<file path="src/rtl/uart_8n1_pkg.sv">
// Shared definitions for the 8N1 UART transmitter: framing constants and FSM state type.
package uart_8n1_pkg;

  localparam int UART_DATA_BITS          = 8;
  localparam int UART_OVERSAMPLE_DEFAULT = 16;

  typedef enum logic [1:0] {
    IDLE  = 2'd0,
    START = 2'd1,
    DATA  = 2'd2,
    STOP  = 2'd3
  } uart_tx_state_t;

endpackage

</file>
<file path="src/rtl/uart_tx_bit_timer.sv">
// Phase counter for one UART bit: pulses bit_end_o on the last of every OVERSAMPLE cycles.
// Optional checks compiled in with UART_8N1_TX_ASSERT_EN.
module uart_tx_bit_timer #(
  parameter int OVERSAMPLE = 16
) (
  input  logic clk_i,
  input  logic rst_i,
  input  logic clear_i,
  input  logic run_i,
  output logic bit_end_o
);

  localparam int CNT_W = (OVERSAMPLE > 2) ? $clog2(OVERSAMPLE) : 1;
  localparam logic [CNT_W-1:0] LAST = CNT_W'(OVERSAMPLE - 1);

  logic [CNT_W-1:0] phase_q;
  logic [CNT_W-1:0] phase_d;

  assign bit_end_o = run_i && (phase_q == LAST);

  // Next phase: held at zero while idle or on accept, otherwise wraps at LAST.
  always_comb begin
    phase_d = phase_q;
    if (clear_i || !run_i) begin
      phase_d = '0;
    end else if (phase_q == LAST) begin
      phase_d = '0;
    end else begin
      phase_d = phase_q + 1'b1;
    end
  end

  // Phase register.
  always_ff @(posedge clk_i or posedge rst_i) begin
    if (rst_i) begin
      phase_q <= '0;
    end else begin
      phase_q <= phase_d;
    end
  end

`ifdef UART_8N1_TX_ASSERT_EN
  // Phase must never leave the 0..OVERSAMPLE-1 range.
  always @(posedge clk_i) begin
    if (!rst_i) begin
      assert (32'(phase_q) < 32'(OVERSAMPLE))
        else $error("uart_tx_bit_timer: phase %0d out of range", phase_q);
    end
  end
`else
`endif

endmodule

</file>
<file path="src/rtl/uart_8n1_transmitter.sv">
// 8N1 UART transmitter: start bit, eight data bits LSB first, stop bit, OVERSAMPLE clocks per bit.
// Define UART_8N1_TX_ASSERT_EN to compile in simulation-only protocol checks.
module uart_8n1_transmitter
  import uart_8n1_pkg::*;
#(
  parameter int OVERSAMPLE = UART_OVERSAMPLE_DEFAULT
) (
  input  logic       clk_baud_16x,
  input  logic       reset,
  input  logic [7:0] trans_data,
  input  logic       trans_write,
  output logic       trans_busy,
  output logic       tx
);

  localparam int IDX_W = $clog2(UART_DATA_BITS);
  localparam logic [IDX_W-1:0] LAST_IDX = IDX_W'(UART_DATA_BITS - 1);

  uart_tx_state_t            state_q;
  logic [UART_DATA_BITS-1:0] shift_q;
  logic [IDX_W-1:0]          bit_idx_q;
  logic                      tx_q;
  logic                      busy_q;
  logic                      accept_s;
  logic                      bit_end_s;

  assign accept_s   = (state_q == IDLE) && trans_write;
  assign trans_busy = busy_q;
  assign tx         = tx_q;

  uart_tx_bit_timer #(
    .OVERSAMPLE (OVERSAMPLE)
  ) u_bit_timer (
    .clk_i     (clk_baud_16x),
    .rst_i     (reset),
    .clear_i   (accept_s),
    .run_i     (state_q != IDLE),
    .bit_end_o (bit_end_s)
  );

  // Frame sequencer; tx and busy are registered alongside the state.
  always_ff @(posedge clk_baud_16x or posedge reset) begin
    if (reset) begin
      state_q   <= IDLE;
      shift_q   <= '0;
      bit_idx_q <= '0;
      tx_q      <= 1'b1;
      busy_q    <= 1'b0;
    end else begin
      case (state_q)
        IDLE: begin
          if (trans_write) begin
            state_q   <= START;
            shift_q   <= trans_data;
            bit_idx_q <= '0;
            tx_q      <= 1'b0;
            busy_q    <= 1'b1;
          end else begin
            tx_q      <= 1'b1;
            busy_q    <= 1'b0;
          end
        end
        START: begin
          if (bit_end_s) begin
            state_q <= DATA;
            tx_q    <= shift_q[0];
          end
        end
        DATA: begin
          if (bit_end_s) begin
            shift_q <= shift_q >> 1;
            if (bit_idx_q == LAST_IDX) begin
              state_q <= STOP;
              tx_q    <= 1'b1;
            end else begin
              bit_idx_q <= bit_idx_q + 1'b1;
              tx_q      <= shift_q[1];
            end
          end
        end
        STOP: begin
          if (bit_end_s) begin
            state_q <= IDLE;
            busy_q  <= 1'b0;
            tx_q    <= 1'b1;
          end
        end
        default: begin
          state_q <= IDLE;
          tx_q    <= 1'b1;
          busy_q  <= 1'b0;
        end
      endcase
    end
  end

`ifdef UART_8N1_TX_ASSERT_EN
  int unsigned busy_cycles_q;

  // Length of the current busy run, restarted whenever busy is low.
  always_ff @(posedge clk_baud_16x or posedge reset) begin
    if (reset) begin
      busy_cycles_q <= 32'd0;
    end else if (busy_q) begin
      busy_cycles_q <= busy_cycles_q + 32'd1;
    end else begin
      busy_cycles_q <= 32'd0;
    end
  end

  // Line idles high when not busy; every completed frame is exactly ten bit times.
  always @(posedge clk_baud_16x) begin
    if (!reset) begin
      assert (busy_q || tx_q)
        else $error("uart_8n1_transmitter: tx low while not busy");
      if (!busy_q && (busy_cycles_q != 32'd0)) begin
        assert (busy_cycles_q == 32'(10 * OVERSAMPLE))
          else $error("uart_8n1_transmitter: busy lasted %0d cycles", busy_cycles_q);
      end
    end
  end
`else
`endif

endmodule

</file>
<file path="config.mk">
export PLATFORM = asap7
export DESIGN_NAME = uart_8n1_transmitter
export DESIGN_NICKNAME = d
export VERILOG_FILES = /design/src/rtl/uart_8n1_pkg.sv /design/src/rtl/uart_tx_bit_timer.sv /design/src/rtl/uart_8n1_transmitter.sv
export SDC_FILE = /design/constraint.sdc
export NUM_CORES = 1
export LEC_CHECK = 0
export BUFFER_PORTS_ARGS = -buffer_cell BUFx2_ASAP7_75t_R
export CAP_MARGIN = 20
export CORE_ASPECT_RATIO = 0.6
export CORE_MARGIN = 1
export CORE_UTILIZATION = 57
export CORNER = BC
export DETAILED_ROUTE_END_ITERATION = 10
export PLACE_DENSITY = 0.89
export RECOVER_POWER = 25
export SKIP_LAST_GASP = 1
export SLEW_MARGIN = 20
export SYNTH_ARGS = -nofsm -noshare
export SYNTH_HDL_FRONTEND = slang
export SYNTH_SLANG_ARGS = --single-unit
</file>
<file path="constraint.sdc">
# times in ps, capacitances in fF
create_clock -name clk_baud_16x -period 270 [get_ports clk_baud_16x]
set_clock_uncertainty 15 [all_clocks]
set_input_delay 54 -clock clk_baud_16x [delete_from_list [all_inputs] [get_ports clk_baud_16x]]
set_output_delay 54 -clock clk_baud_16x [all_outputs]
set_load 2 [all_outputs]
</file>
==> results of run 1 <==
[through the flow]
step,hold slack [ps],instances,instance area (um2)
after global routing,24.4,158,17.7
after floorplan,21.5,116,16.1
after global placement,23.5,154,17.5
after CTS,21.0,158,17.7
final,24.1,158,17.7
after detailed placement,24.2,154,17.5
[sequential cells by signal, summed over array words and instances (netlist names)]
register             count
shift_q                  8
u_bit_timer.phase_q      4
state_q                  2
bit_idx_q                3
tx                       1
trans_busy               1
[cells in the mapped netlist]
cell         instances  area share [%]
DFFASRHQNx1         19              47
OA211x2              2             1.5
AO22x1               3             2.6
AND3x1               1            0.57
OA22x2               7             6.7
INVx4                1            0.57
AND2x2               4             2.3
INVx2                1            0.38
NAND3x1              1             1.1
OR3x1                4             2.3
OAI21x1              2             1.5
TIEHIx1              1            0.29
AND4x1               1            0.67
XNOR2x2              1             1.1
OA21x2               3             2.0
NOR3x1               1             1.1
OR2x2                1            0.57
BUFx6f               2             1.9
NAND2x1              5             2.9
BUFx3                3             1.7
XOR2x2               1             1.1
OR4x2                1            0.76
AOI21x1              3             2.3
OR4x1                2             1.3
INVx1               13             3.7
NOR2x1               1            0.57
AO21x1               5             2.9
OAI22x1              9             8.6
[area by class of cell]
class	count	area (um2)
repair buffers	15	1.12
flip-flops and latches	19	7.20
multi-input cells	58	6.75
well taps	28	0.816
inverters	15	0.714
tie cells	19	0.831
fillers	128	7.38
clock buffers	4	0.292
[worst min-delay path: stages]
cell,delay (ps)
BUFx2,10
INVx1,4
BUFx2,30
[per-layer routing]
layer  vias to the layer above  track usage [%]  wire [um]
M5                           0             1.67          8
M6                           0                0          0
M3                          93             13.3        128
M1                         387                -          -
M2                         571             16.4        107
M4                          10             3.21         29
M7                           -                0          0
[logic make-up after synthesis]
kind of cell,synth area share [%]
AO/OA/AOI/OAI,28.1
AND/OR/NAND/NOR,14.0
flip-flops,47.2
buffers and inverters,8.31
XOR/XNOR,2.10
other,0.287
[power by group through the flow]
| stage | sequential (mW) | clock [mW] | combinational, mW |
|---|---|---|---|
| 2_1_floorplan | 0.218 | 0 | 0.219 |
| 3_3_place_gp | 0.241 | 0 | 0.215 |
| 3_5_place_dp | 0.243 | 0 | 0.220 |
| 4_1_cts | 0.240 | 0.0530 | 0.220 |
| 5_1_grt | 0.245 | 0.0558 | 0.230 |
| 6_report | 0.241 | 0.0531 | 0.222 |
[path summary, 6_finish.rpt]
kind	from	to	slack, ps	cells past startpoint
max	state_q[1]$_DFFE_PP0P_	shift_q[2]$_DFFE_PP0P_	65	4
min	reset	trans_busy$_DFFE_PP0P_	24	3
max reg2reg	state_q[1]$_DFFE_PP0P_	shift_q[2]$_DFFE_PP0P_	65	4
min reg2reg	shift_q[3]$_DFFE_PP0P_	shift_q[3]$_DFFE_PP0P_	24	1
max in group asynchronous	reset	tx$_DFFE_PP1P_	178	3
min in group clk_baud_16x	trans_data[4]	shift_q[4]$_DFFE_PP0P_	24	4
==> metrics.md, run 1 <==
| Metric | Value |
|---|---|
| Run status | finished clean |
| Inserted Clock Buffers | 3 |
| Required @ worst endpoint | 277 ps |
| Pre-CTS setup slack | 70.2 ps |
| Starting DRT DRC Count | 38 |
| Crit-path max cell delay | 70 ps |
| Vias per inst | 6.72 |
| Final setup fails | 0 |
| H-tree depth | 1 |
| Total grt overflow | 0 |
| Fin nets | 142 |
| P_leak | 7.53 nW |
| Final Slew Violations | 0 |
| # rows | 14 |
| Final Util | 70.6% |
| Routed Antenna Nets | 0 |
| Routed length per placed instance | 1.73 um |
| Drt drc | 0 |
| Slowest CP cell | DFFASRHQNx1 |
| DP HPWL | 208 um |
| PostCTS Resize Cnt | 0 |
| Comb power frac | 43.0% |
| Syn avg cell area | 0.156 um2 |
| CTS Hold Buffers Added | 0 |
| Cell area power density | 29100 nW/um2 |
| DR vias | 1061 |
| Internal | 0.307 mW |
| Tot GR Track Use | 7.05% |
| Yosys reg bits | 19 |
| Reg clk slew, reported paths | 22 ps |
| Post-CTS Setup Bufs | 0 |
| First-pass GRT wire length | 463 um |
| Netlist cell types | 28 |
| Slew @ Worst Pin | 71.7 ps |
| Sequential share of power | 46.7% |
| Die W | 8.68 um |
| F_max | 4.88 GHz |
| RSZ-0062 raised after global routing | false |
| Total power | 0.516 mW |
| Max Cap Viol | 0 |
| Sequential area share after synthesis | 47.2% |
| Area Overhead vs Synth | 16.1% |
| Vias in the first global route | 1009 |
| Die area | 52.1 um2 |
| Switching share of power | 40.5% |
| Bufs and invs on worst path | 1 |
| HP Class | in2async |
| Post-route worst setup slack | 65.3 ps |
| Crit path cell chain | INVx2 -> AND2x2 -> AOI21x1 -> OAI22x1 |
| Detailed Route WL | 273 um |
| Cells after Synth | 98 |
| CTS tree | built |
| Final min period | 205 ps |
| Critical Path Sink Type | flip-flop |
| Final setup TNS | 0 ps |
| Core area | 25.1 um2 |
| Yosys Warn Count | 1 |
| N_diodes | 0 |
| CTS sink count | 19 |
| CP startpoint kind | flip-flop |
| Die Height | 6.01 um |
| Clock Tree Root | BUFx2 |
| Hold Vio Cnt, Final | 0 |
| Pre-antenna DRT Iters | 3 |
| Final RePlAce weighted congestion | 0.501 |
| Clock insertion delay at the later pin of the skew report | 35 ps |
| IO Pins | 13 |
| Peak supply drop | 4.86 mV |
| Worst Setup Path Type | reg2reg |
| Critical path's top delay family | flip-flops |
| Pin count of the biggest net entering global routing | 20 |
| Critical path arrival | 211 ps |
| Clock Power Share | 10.3% |
| IO buf count | 12 |
| Proportion of layout cells with a drive suffix above 1 | 31.5% |
| Clock Path Buffers | 2 |
| Tcrit/Tclk final | 75.8% |
| Crit-path max FO | 11 |
| Slew HR | 77.6% |
| Synthesized cell area | 15.3 um2 |
| Sw Pwr | 0.209 mW |
| Most frequent cells in the layout | DFFASRHQNx1, TIEHIx1, BUFx2, INVx1, OAI22x1 |
| Starting density of the core | 60.8% |
No activity file was read; power rests on OpenSTA's default activity.
==> run 2, diff against run 1 <==
clock period = 210 ps   (was 270 ps; I/O delays follow)
==> run 2 against run 1 <==
Against the previous run:
- wire length decreased by 1.1%
- total power increased by 37%
- sequential power increased by 26%
- global-route usage decreased by 0.24 points
- worst hold slack got worse by 22 ps
- largest power group is now combinational cells
==> metrics.md, run 2 (synthesis results as in run 1) <==
| Metric | Value |
|---|---|
| IO Pins | 13 (unchanged) |
| PostCTS Resize Cnt | 0 (unchanged) |
| Dpl cell area | 17.7 um2 (was 17.5 um2) |
| Total power | 0.706 mW (was 0.516 mW) |
| Crit-path max FO | 9 (was 11) |
| Switching share of power | 38.5% (was 40.5%) |
| Hold Vio Cnt, Final | 0 (unchanged) |
| Pre-antenna DRT Iters | 2 (was 3) |
| F_max | 5.17 GHz (was 4.88 GHz) |
| Required @ worst endpoint | 215 ps (was 277 ps) |
| Slew HR | 77.8% (was 77.6%) |
| IO buf count | 12 (unchanged) |
| H-tree depth | 1 (unchanged) |
| Tot GR Track Use | 6.81% (was 7.05%) |
| DR vias | 1077 (was 1061) |
| Final setup TNS | 0 ps (unchanged) |
| CTS sink count | 19 (unchanged) |
| Clock Tree Root | BUFx2 (unchanged) |
| Starting density of the core | 60.8% (unchanged) |
| Vias in the first global route | 1003 (was 1009) |
| Crit path cell chain | INVx4 -> OR3x1 -> OA22x2 -> OAI22x1 (was INVx2 -> AND2x2 -> AOI21x1 -> OAI22x1) |
| Fillers | 143 (was 128) |
| Total grt overflow | 0 (unchanged) |
| Die area | 52.1 um2 (unchanged) |
| Fin nets | 145 (was 142) |
| Core area | 25.1 um2 (unchanged) |
| Proportion of layout cells with a drive suffix above 1 | 33.1% (was 31.5%) |
| Final Util | 72.4% (was 70.6%) |
| Final RePlAce weighted congestion | 0.495 (was 0.501) |
| Pin count of the biggest net entering global routing | 12 (was 20) |
| Critical path arrival | 199 ps (was 211 ps) |
| Cell area power density | 38900 nW/um2 (was 29100 nW/um2) |
| Clock Power Share | 13.5% (was 10.3%) |
| Clock insertion delay at the later pin of the skew report | 35 ps (about the same) |
| R2R Path Start | state_q[0]$_DFFE_PP0P_ (was state_q[1]$_DFFE_PP0P_) |
| Inserted Clock Buffers | 3 (unchanged) |
| DP HPWL | 209 um (was 208 um) |
| Most frequent cells in the layout | DFFASRHQNx1, TIEHIx1, BUFx2, INVx1, OAI22x1 (unchanged) |
| Tcrit/Tclk final | 92.1% (was 75.8%) |
| Critical Path Sink Type | flip-flop (unchanged) |
| Critical Path Start | state_q[0]$_DFFE_PP0P_ (was state_q[1]$_DFFE_PP0P_) |
| HP Class | in2async (unchanged) |
| Post-route worst setup slack | 16.5 ps (was 65.3 ps) |
| Bufs and invs on worst path | 1 (unchanged) |
| Clock Path Buffers | 2 (unchanged) |
| Routed Antenna Nets | 0 (unchanged) |
| Post-CTS Setup Bufs | 0 (unchanged) |
| Slowest CP cell | DFFASRHQNx1 (unchanged) |
| Sw Pwr | 0.272 mW (was 0.209 mW) |
| # rows | 14 (unchanged) |
| P_leak | 7.94 nW (was 7.53 nW) |
| N_diodes | 0 (unchanged) |
| Fin cells | 161 (was 158) |
| Detailed Route WL | 270 um (was 273 um) |
| Slew @ Worst Pin | 70.9 ps (was 71.7 ps) |
| First-pass GRT wire length | 440 um (was 463 um) |
| Placed cell count | 157 (was 154) |
| Internal | 0.434 mW (was 0.307 mW) |
| Regs by FF count | shift_q x8, u_bit_timer.phase_q x4, bit_idx_q x3 (unchanged) |
| CTS tree | built (unchanged) |
| Drt drc | 0 (unchanged) |
| Reg clk slew, reported paths | 26 ps (was 22 ps) |
| Top reg by flops | shift_q (unchanged) |
| Die W | 8.68 um (unchanged) |
| Critical path's top delay family | flip-flops (unchanged) |
| Die Height | 6.01 um (unchanged) |
| Largest register FFs | 8 (unchanged) |
| Worst Setup Path Type | reg2reg (unchanged) |
| Max Cap Viol | 0 (unchanged) |
| CTS Hold Buffers Added | 0 (unchanged) |
| Finished layout cell area | 18.2 um2 (was 17.7 um2) |
| Hold_ws | 2.02 ps (was 24.1 ps) |
| Peak supply drop | 7.21 mV (was 4.86 mV) |
| Final min period | 193 ps (was 205 ps) |
| Sequential share of power | 43.0% (was 46.7%) |
| Final Slew Violations | 0 (unchanged) |
| Crit-path max cell delay | 68 ps (was 70 ps) |
| Pre-CTS setup slack | 20.3 ps (was 70.2 ps) |
| Routed length per placed instance | 1.68 um (was 1.73 um) |
| RSZ-0062 raised after global routing | false (unchanged) |
| Starting DRT DRC Count | 33 (was 38) |
| Final setup fails | 0 (unchanged) |
| Area Overhead vs Synth | 19.0% (was 16.1%) |
| Vias per inst | 6.69 (was 6.72) |
| Run status | finished clean (unchanged) |
| CP startpoint kind | flip-flop (unchanged) |
| Comb power frac | 43.5% (was 43.0%) |
==> run 2: layout make-up <==
cell class | count | area [um2] | share of cell area, %
sequential | 19 | 7.20 | 39.6
tie | 19 | 0.831 | 4.57
timing repair buffer | 18 | 1.40 | 7.70
tap | 28 | 0.816 | 4.49
inverter | 15 | 0.714 | 3.93
multi-input combinational | 58 | 6.75 | 37.2
clock buffer | 4 | 0.452 | 2.49
==> run 2: final timing paths <==
path                                               endpoint  slack (ps)  depth (start not counted)
max in group asynchronous            shift_q[0]$_DFFE_PP0P_         129                          3
min in group clk_baud_16x            shift_q[6]$_DFFE_PP0P_          12                          4
hold / removal             u_bit_timer.phase_q[3]$_DFF_PP0_           2                          2
setup reg to reg                     shift_q[0]$_DFFE_PP0P_          17                          4
setup / recovery                     shift_q[0]$_DFFE_PP0P_          17                          4
hold reg to reg                              tx$_DFFE_PP1P_          24                          1
==> run 2: power groups by stage <==
stage / Clock, mW / Sequential, mW / Combinational [mW]
finish: 0.0952 / 0.304 / 0.307
global route: 0.0999 / 0.308 / 0.320
CTS: 0.0959 / 0.303 / 0.306
detailed placement: 0 / 0.306 / 0.306
global placement: 0 / 0.305 / 0.299
floorplan: 0 / 0.281 / 0.281
==> run 2: metal layers <==
layer / wire length [um] / vias up / part of all wire (%) / global-route usage (%)
M7: 0 / - / 0 / 0
M3: 124 / 87 / 46 / 13.3
M1: - / 393 / - / -
M6: 0 / 0 / 0 / 0
M5: 9 / 0 / 3.3 / 1.84
M2: 105 / 583 / 39 / 15.4
M4: 30 / 14 / 11 / 2.66
==> run 2: worst reg2reg max path, delay by kind of cell, from the launching register on <==
kind,cells,stage delay (ps)
flip-flops,1,68
AND/OR/NAND/NOR,1,42
AO/OA/AOI/OAI,2,38
buffers and inverters,1,15
==> run 3, diff against run 2 <==
ABC_AREA = 1   (was unset)
CORE_MARGIN = 1.5   (was 1)
==> run 3 against run 2 <==
Against the previous run:
- synthesized cell count up 26%
- wire length increased by 4.8%
- die area rose by 41%
- final area up 9.5%
- critical path depth did not move
- global-route usage down 1.7 points
- non-clock buffer count fell by 3
- final cell count is 16% higher
- sequential power is 16% lower
- maximum frequency decreased by 4.0%
- via count increased by 2.9%
- critical path type unchanged
- largest power group unchanged
==> metrics.md, run 3 <==
| Metric | Value |
|---|---|
| Drt drc | 0 (unchanged) |
| Required @ worst endpoint | 218 ps (was 215 ps) |
| Top FF cell, synth | DFFASRHQNx1 (unchanged) |
| Slew HR | 62.0% (was 77.8%) |
| Top cells by count, synth | DFFASRHQNx1, INVx1, NAND2x1 (was DFFASRHQNx1, INVx1, OAI22x1) |
| Post-synth ARST share | 100% (unchanged) |
| M2 WL | 104 um (was 105 um) |
| H-tree depth | 1 (unchanged) |
| Routed length per placed instance | 1.51 um (was 1.68 um) |
| Critical path arrival | 210 ps (was 199 ps) |
| Final setup TNS | 0 ps (unchanged) |
| Most frequent cells in the layout | DFFASRHQNx1, TIEHIx1, INVx1, NAND2x1 (was DFFASRHQNx1, TIEHIx1, BUFx2, INVx1, OAI22x1) |
| Crit-path max FO | 16 (was 9) |
| Clock Path Buffers | 2 (unchanged) |
| Die W | 10.1 um (was 8.68 um) |
| IO Pins | 13 (unchanged) |
| Switching share of power | 45.4% (was 38.5%) |
| M3 WL | 138 um (was 124 um) |
| Sequential area share after synthesis | 41.7% (was 47.2%) |
| Pin count of the biggest net entering global routing | 20 (was 12) |
| Clock insertion delay at the later pin of the skew report | 34 ps (was 35 ps) |
| HP Class | in2reg (was in2async) |
| Total grt overflow | 0 (unchanged) |
| # rows | 15 (was 14) |
| DP HPWL | 225 um (was 209 um) |
| Fin nets | 169 (was 145) |
| CTS sink count | 19 (unchanged) |
| CP startpoint kind | flip-flop (unchanged) |
| Reg clk slew, reported paths | 23 ps (was 26 ps) |
| Peak supply drop | 6.85 mV (was 7.21 mV) |
| Detailed Route WL | 283 um (was 270 um) |
| Syn avg cell area | 0.141 um2 (was 0.156 um2) |
| Proportion of layout cells with a drive suffix above 1 | 21.0% (was 33.1%) |
| Pre-antenna DRT Iters | 2 (unchanged) |
| Internal | 0.330 mW (was 0.434 mW) |
| Clock Tree Root | BUFx2 (unchanged) |
| Worst Setup Path Type | reg2reg (unchanged) |
| First-pass GRT wire length | 475 um (was 440 um) |
| Regs by FF count | shift_q x8, u_bit_timer.phase_q x4, bit_idx_q x3 (unchanged) |
| Synthesized cell area | 17.3 um2 (was 15.3 um2) |
| CTS tree | built (unchanged) |
| Cells after Synth | 123 (was 98) |
| WL M4 | 31 um (was 30 um) |
| Final RePlAce weighted congestion | 0.506 (was 0.495) |
| DR vias | 1108 (was 1077) |
| Final Slew Violations | 0 (unchanged) |
| Vias per inst | 5.93 (was 6.69) |
| Clock Power Share | 11.2% (was 13.5%) |
| Netlist cell types | 23 (was 28) |
| Cell area power density | 30300 nW/um2 (was 38900 nW/um2) |
| Slew @ Worst Pin | 122 ps (was 70.9 ps) |
| Sw Pwr | 0.274 mW (was 0.272 mW) |
| Routed Antenna Nets | 0 (unchanged) |
| Yosys Warn Count | 1 (unchanged) |
| Starting density of the core | 60.4% (was 60.8%) |
| Area Overhead vs Synth | 15.0% (was 19.0%) |
| PostCTS Resize Cnt | 0 (unchanged) |
| CTS Hold Buffers Added | 0 (unchanged) |
| Comb power frac | 46.5% (was 43.5%) |
| Critical Path Sink Type | flip-flop (unchanged) |
| Vias in the first global route | 1050 (was 1003) |
| Post-CTS Setup Bufs | 0 (unchanged) |
| Final min period | 202 ps (was 193 ps) |
| Starting DRT DRC Count | 15 (was 33) |
| Sequential share of power | 42.3% (was 43.0%) |
| Core area | 28.6 um2 (was 25.1 um2) |
| Die area | 73.5 um2 (was 52.1 um2) |
| Post-synth top area share | 41.7% (was 47.2%) |
| Post-synth top area cell | DFFASRHQNx1 (unchanged) |
| N_diodes | 0 (unchanged) |
| Inserted Clock Buffers | 3 (unchanged) |
| Hold_ws | 7.73 ps (was 2.02 ps) |
| Top reg by flops | shift_q (unchanged) |
| P_leak | 8.98 nW (was 7.94 nW) |
| Tcrit/Tclk final | 96.0% (was 92.1%) |
| Die Height | 7.27 um (was 6.01 um) |
| Hold Vio Cnt, Final | 0 (unchanged) |
| RSZ-0062 raised after global routing | false (unchanged) |
| Max Cap Viol | 0 (unchanged) |
| Largest register FFs | 8 (unchanged) |
| Tot GR Track Use | 5.16% (was 6.81%) |
| Yosys reg bits | 19 (unchanged) |
| F_max | 4.96 GHz (was 5.17 GHz) |
| Run status | finished clean (unchanged) |
| Fillers | 132 (was 143) |
| Most common cell in the netlist | DFFASRHQNx1 (unchanged) |
| Total power | 0.603 mW (was 0.706 mW) |
| Synth top area cells | DFFASRHQNx1, OAI21x1, NAND2x1, NOR2x1, AO21x1 (was DFFASRHQNx1, OAI22x1, OA22x2, INVx1, AO21x1) |
| Final setup fails | 0 (unchanged) |
| IO buf count | 12 (unchanged) |
-- run 3: cell types whose count changed after synthesis, sizes merged, moves of 3 or more --
cell,delta
NOR2,+13
AO22,-3
OAI22,-9
INV,+3
NAND3,+3
OR4,-3
AND3,+3
NAND2,+15
OAI21,+14
OR3,-4
AO21,+5
OA22,-7
-- run 3: power groups by stage --
stage          Combinational (mW)  Clock (mW)  Sequential (mW)
2_1_floorplan               0.275           0            0.241
3_3_place_gp                0.274           0            0.255
3_5_place_dp                0.280           0            0.258
4_1_cts                     0.281      0.0682            0.255
5_1_grt                     0.294      0.0731            0.258
6_report                    0.281      0.0675            0.255
-- run 3: area by class of cell --
class / instances / area (um2) / share of cell area [%]
multi-input combinational: 82 / 8.75 / 44.0
sequential: 19 / 7.20 / 36.2
timing repair buffer: 15 / 1.14 / 5.72
tap: 30 / 0.875 / 4.40
tie: 19 / 0.831 / 4.18
inverter: 18 / 0.802 / 4.03
clock buffer: 4 / 0.292 / 1.47
-- run 3: metal layers --
layer,vias to the layer above,GRT usage (%),part of all wire (%)
M4,8,2.57,11
M1,437,-,-
M6,0,0,0
M7,-,0,0
M2,601,11.1,37
M5,0,1.21,2.8
M3,62,10.2,49
-- run 3: per-stage QoR --
stage          cells  setup WS, ps  utilization, %  cell area (um2)
2_1_floorplan    141          16.3               -             18.1
6_report         187          8.47            69.4             19.9
3_3_place_gp     183          18.5            68.4             19.6
3_5_place_dp     183          12.5            68.4             19.6
4_1_cts          187          9.26            69.4             19.9
5_1_grt          187          1.95            69.4             19.9
-- run 3: path summary, 6_finish.rpt --
check,startpoint,endpoint,slack [ps],depth (start not counted)
setup / recovery,state_q[0]$_DFFE_PP0P_,state_q[0]$_DFFE_PP0P_,8,4
hold / removal,trans_data[7],shift_q[7]$_DFFE_PP0P_,8,3
setup reg to reg,state_q[0]$_DFFE_PP0P_,state_q[0]$_DFFE_PP0P_,8,4
hold reg to reg,shift_q[7]$_DFFE_PP0P_,shift_q[7]$_DFFE_PP0P_,25,1
max in group asynchronous,reset,tx$_DFFE_PP1P_,114,2
min in group asynchronous,reset,shift_q[7]$_DFFE_PP0P_,19,2
-- run 3: logic make-up after synthesis --
family | count (synthesis) | share of synthesized area [%]
other | 1 | 0.253
AO/OA/AOI/OAI | 32 | 19.8
flip-flops | 19 | 41.7
XOR/XNOR | 1 | 0.927
AND/OR/NAND/NOR | 49 | 29.8
buffers and inverters | 21 | 7.50
-- run 3: worst max-delay path, stage by stage, from the launching register on --
cell and delay (ps):
DFFASRHQNx1 70, NAND2x2 24, NOR2x2 18, NOR3x2 36, AO21x2 26
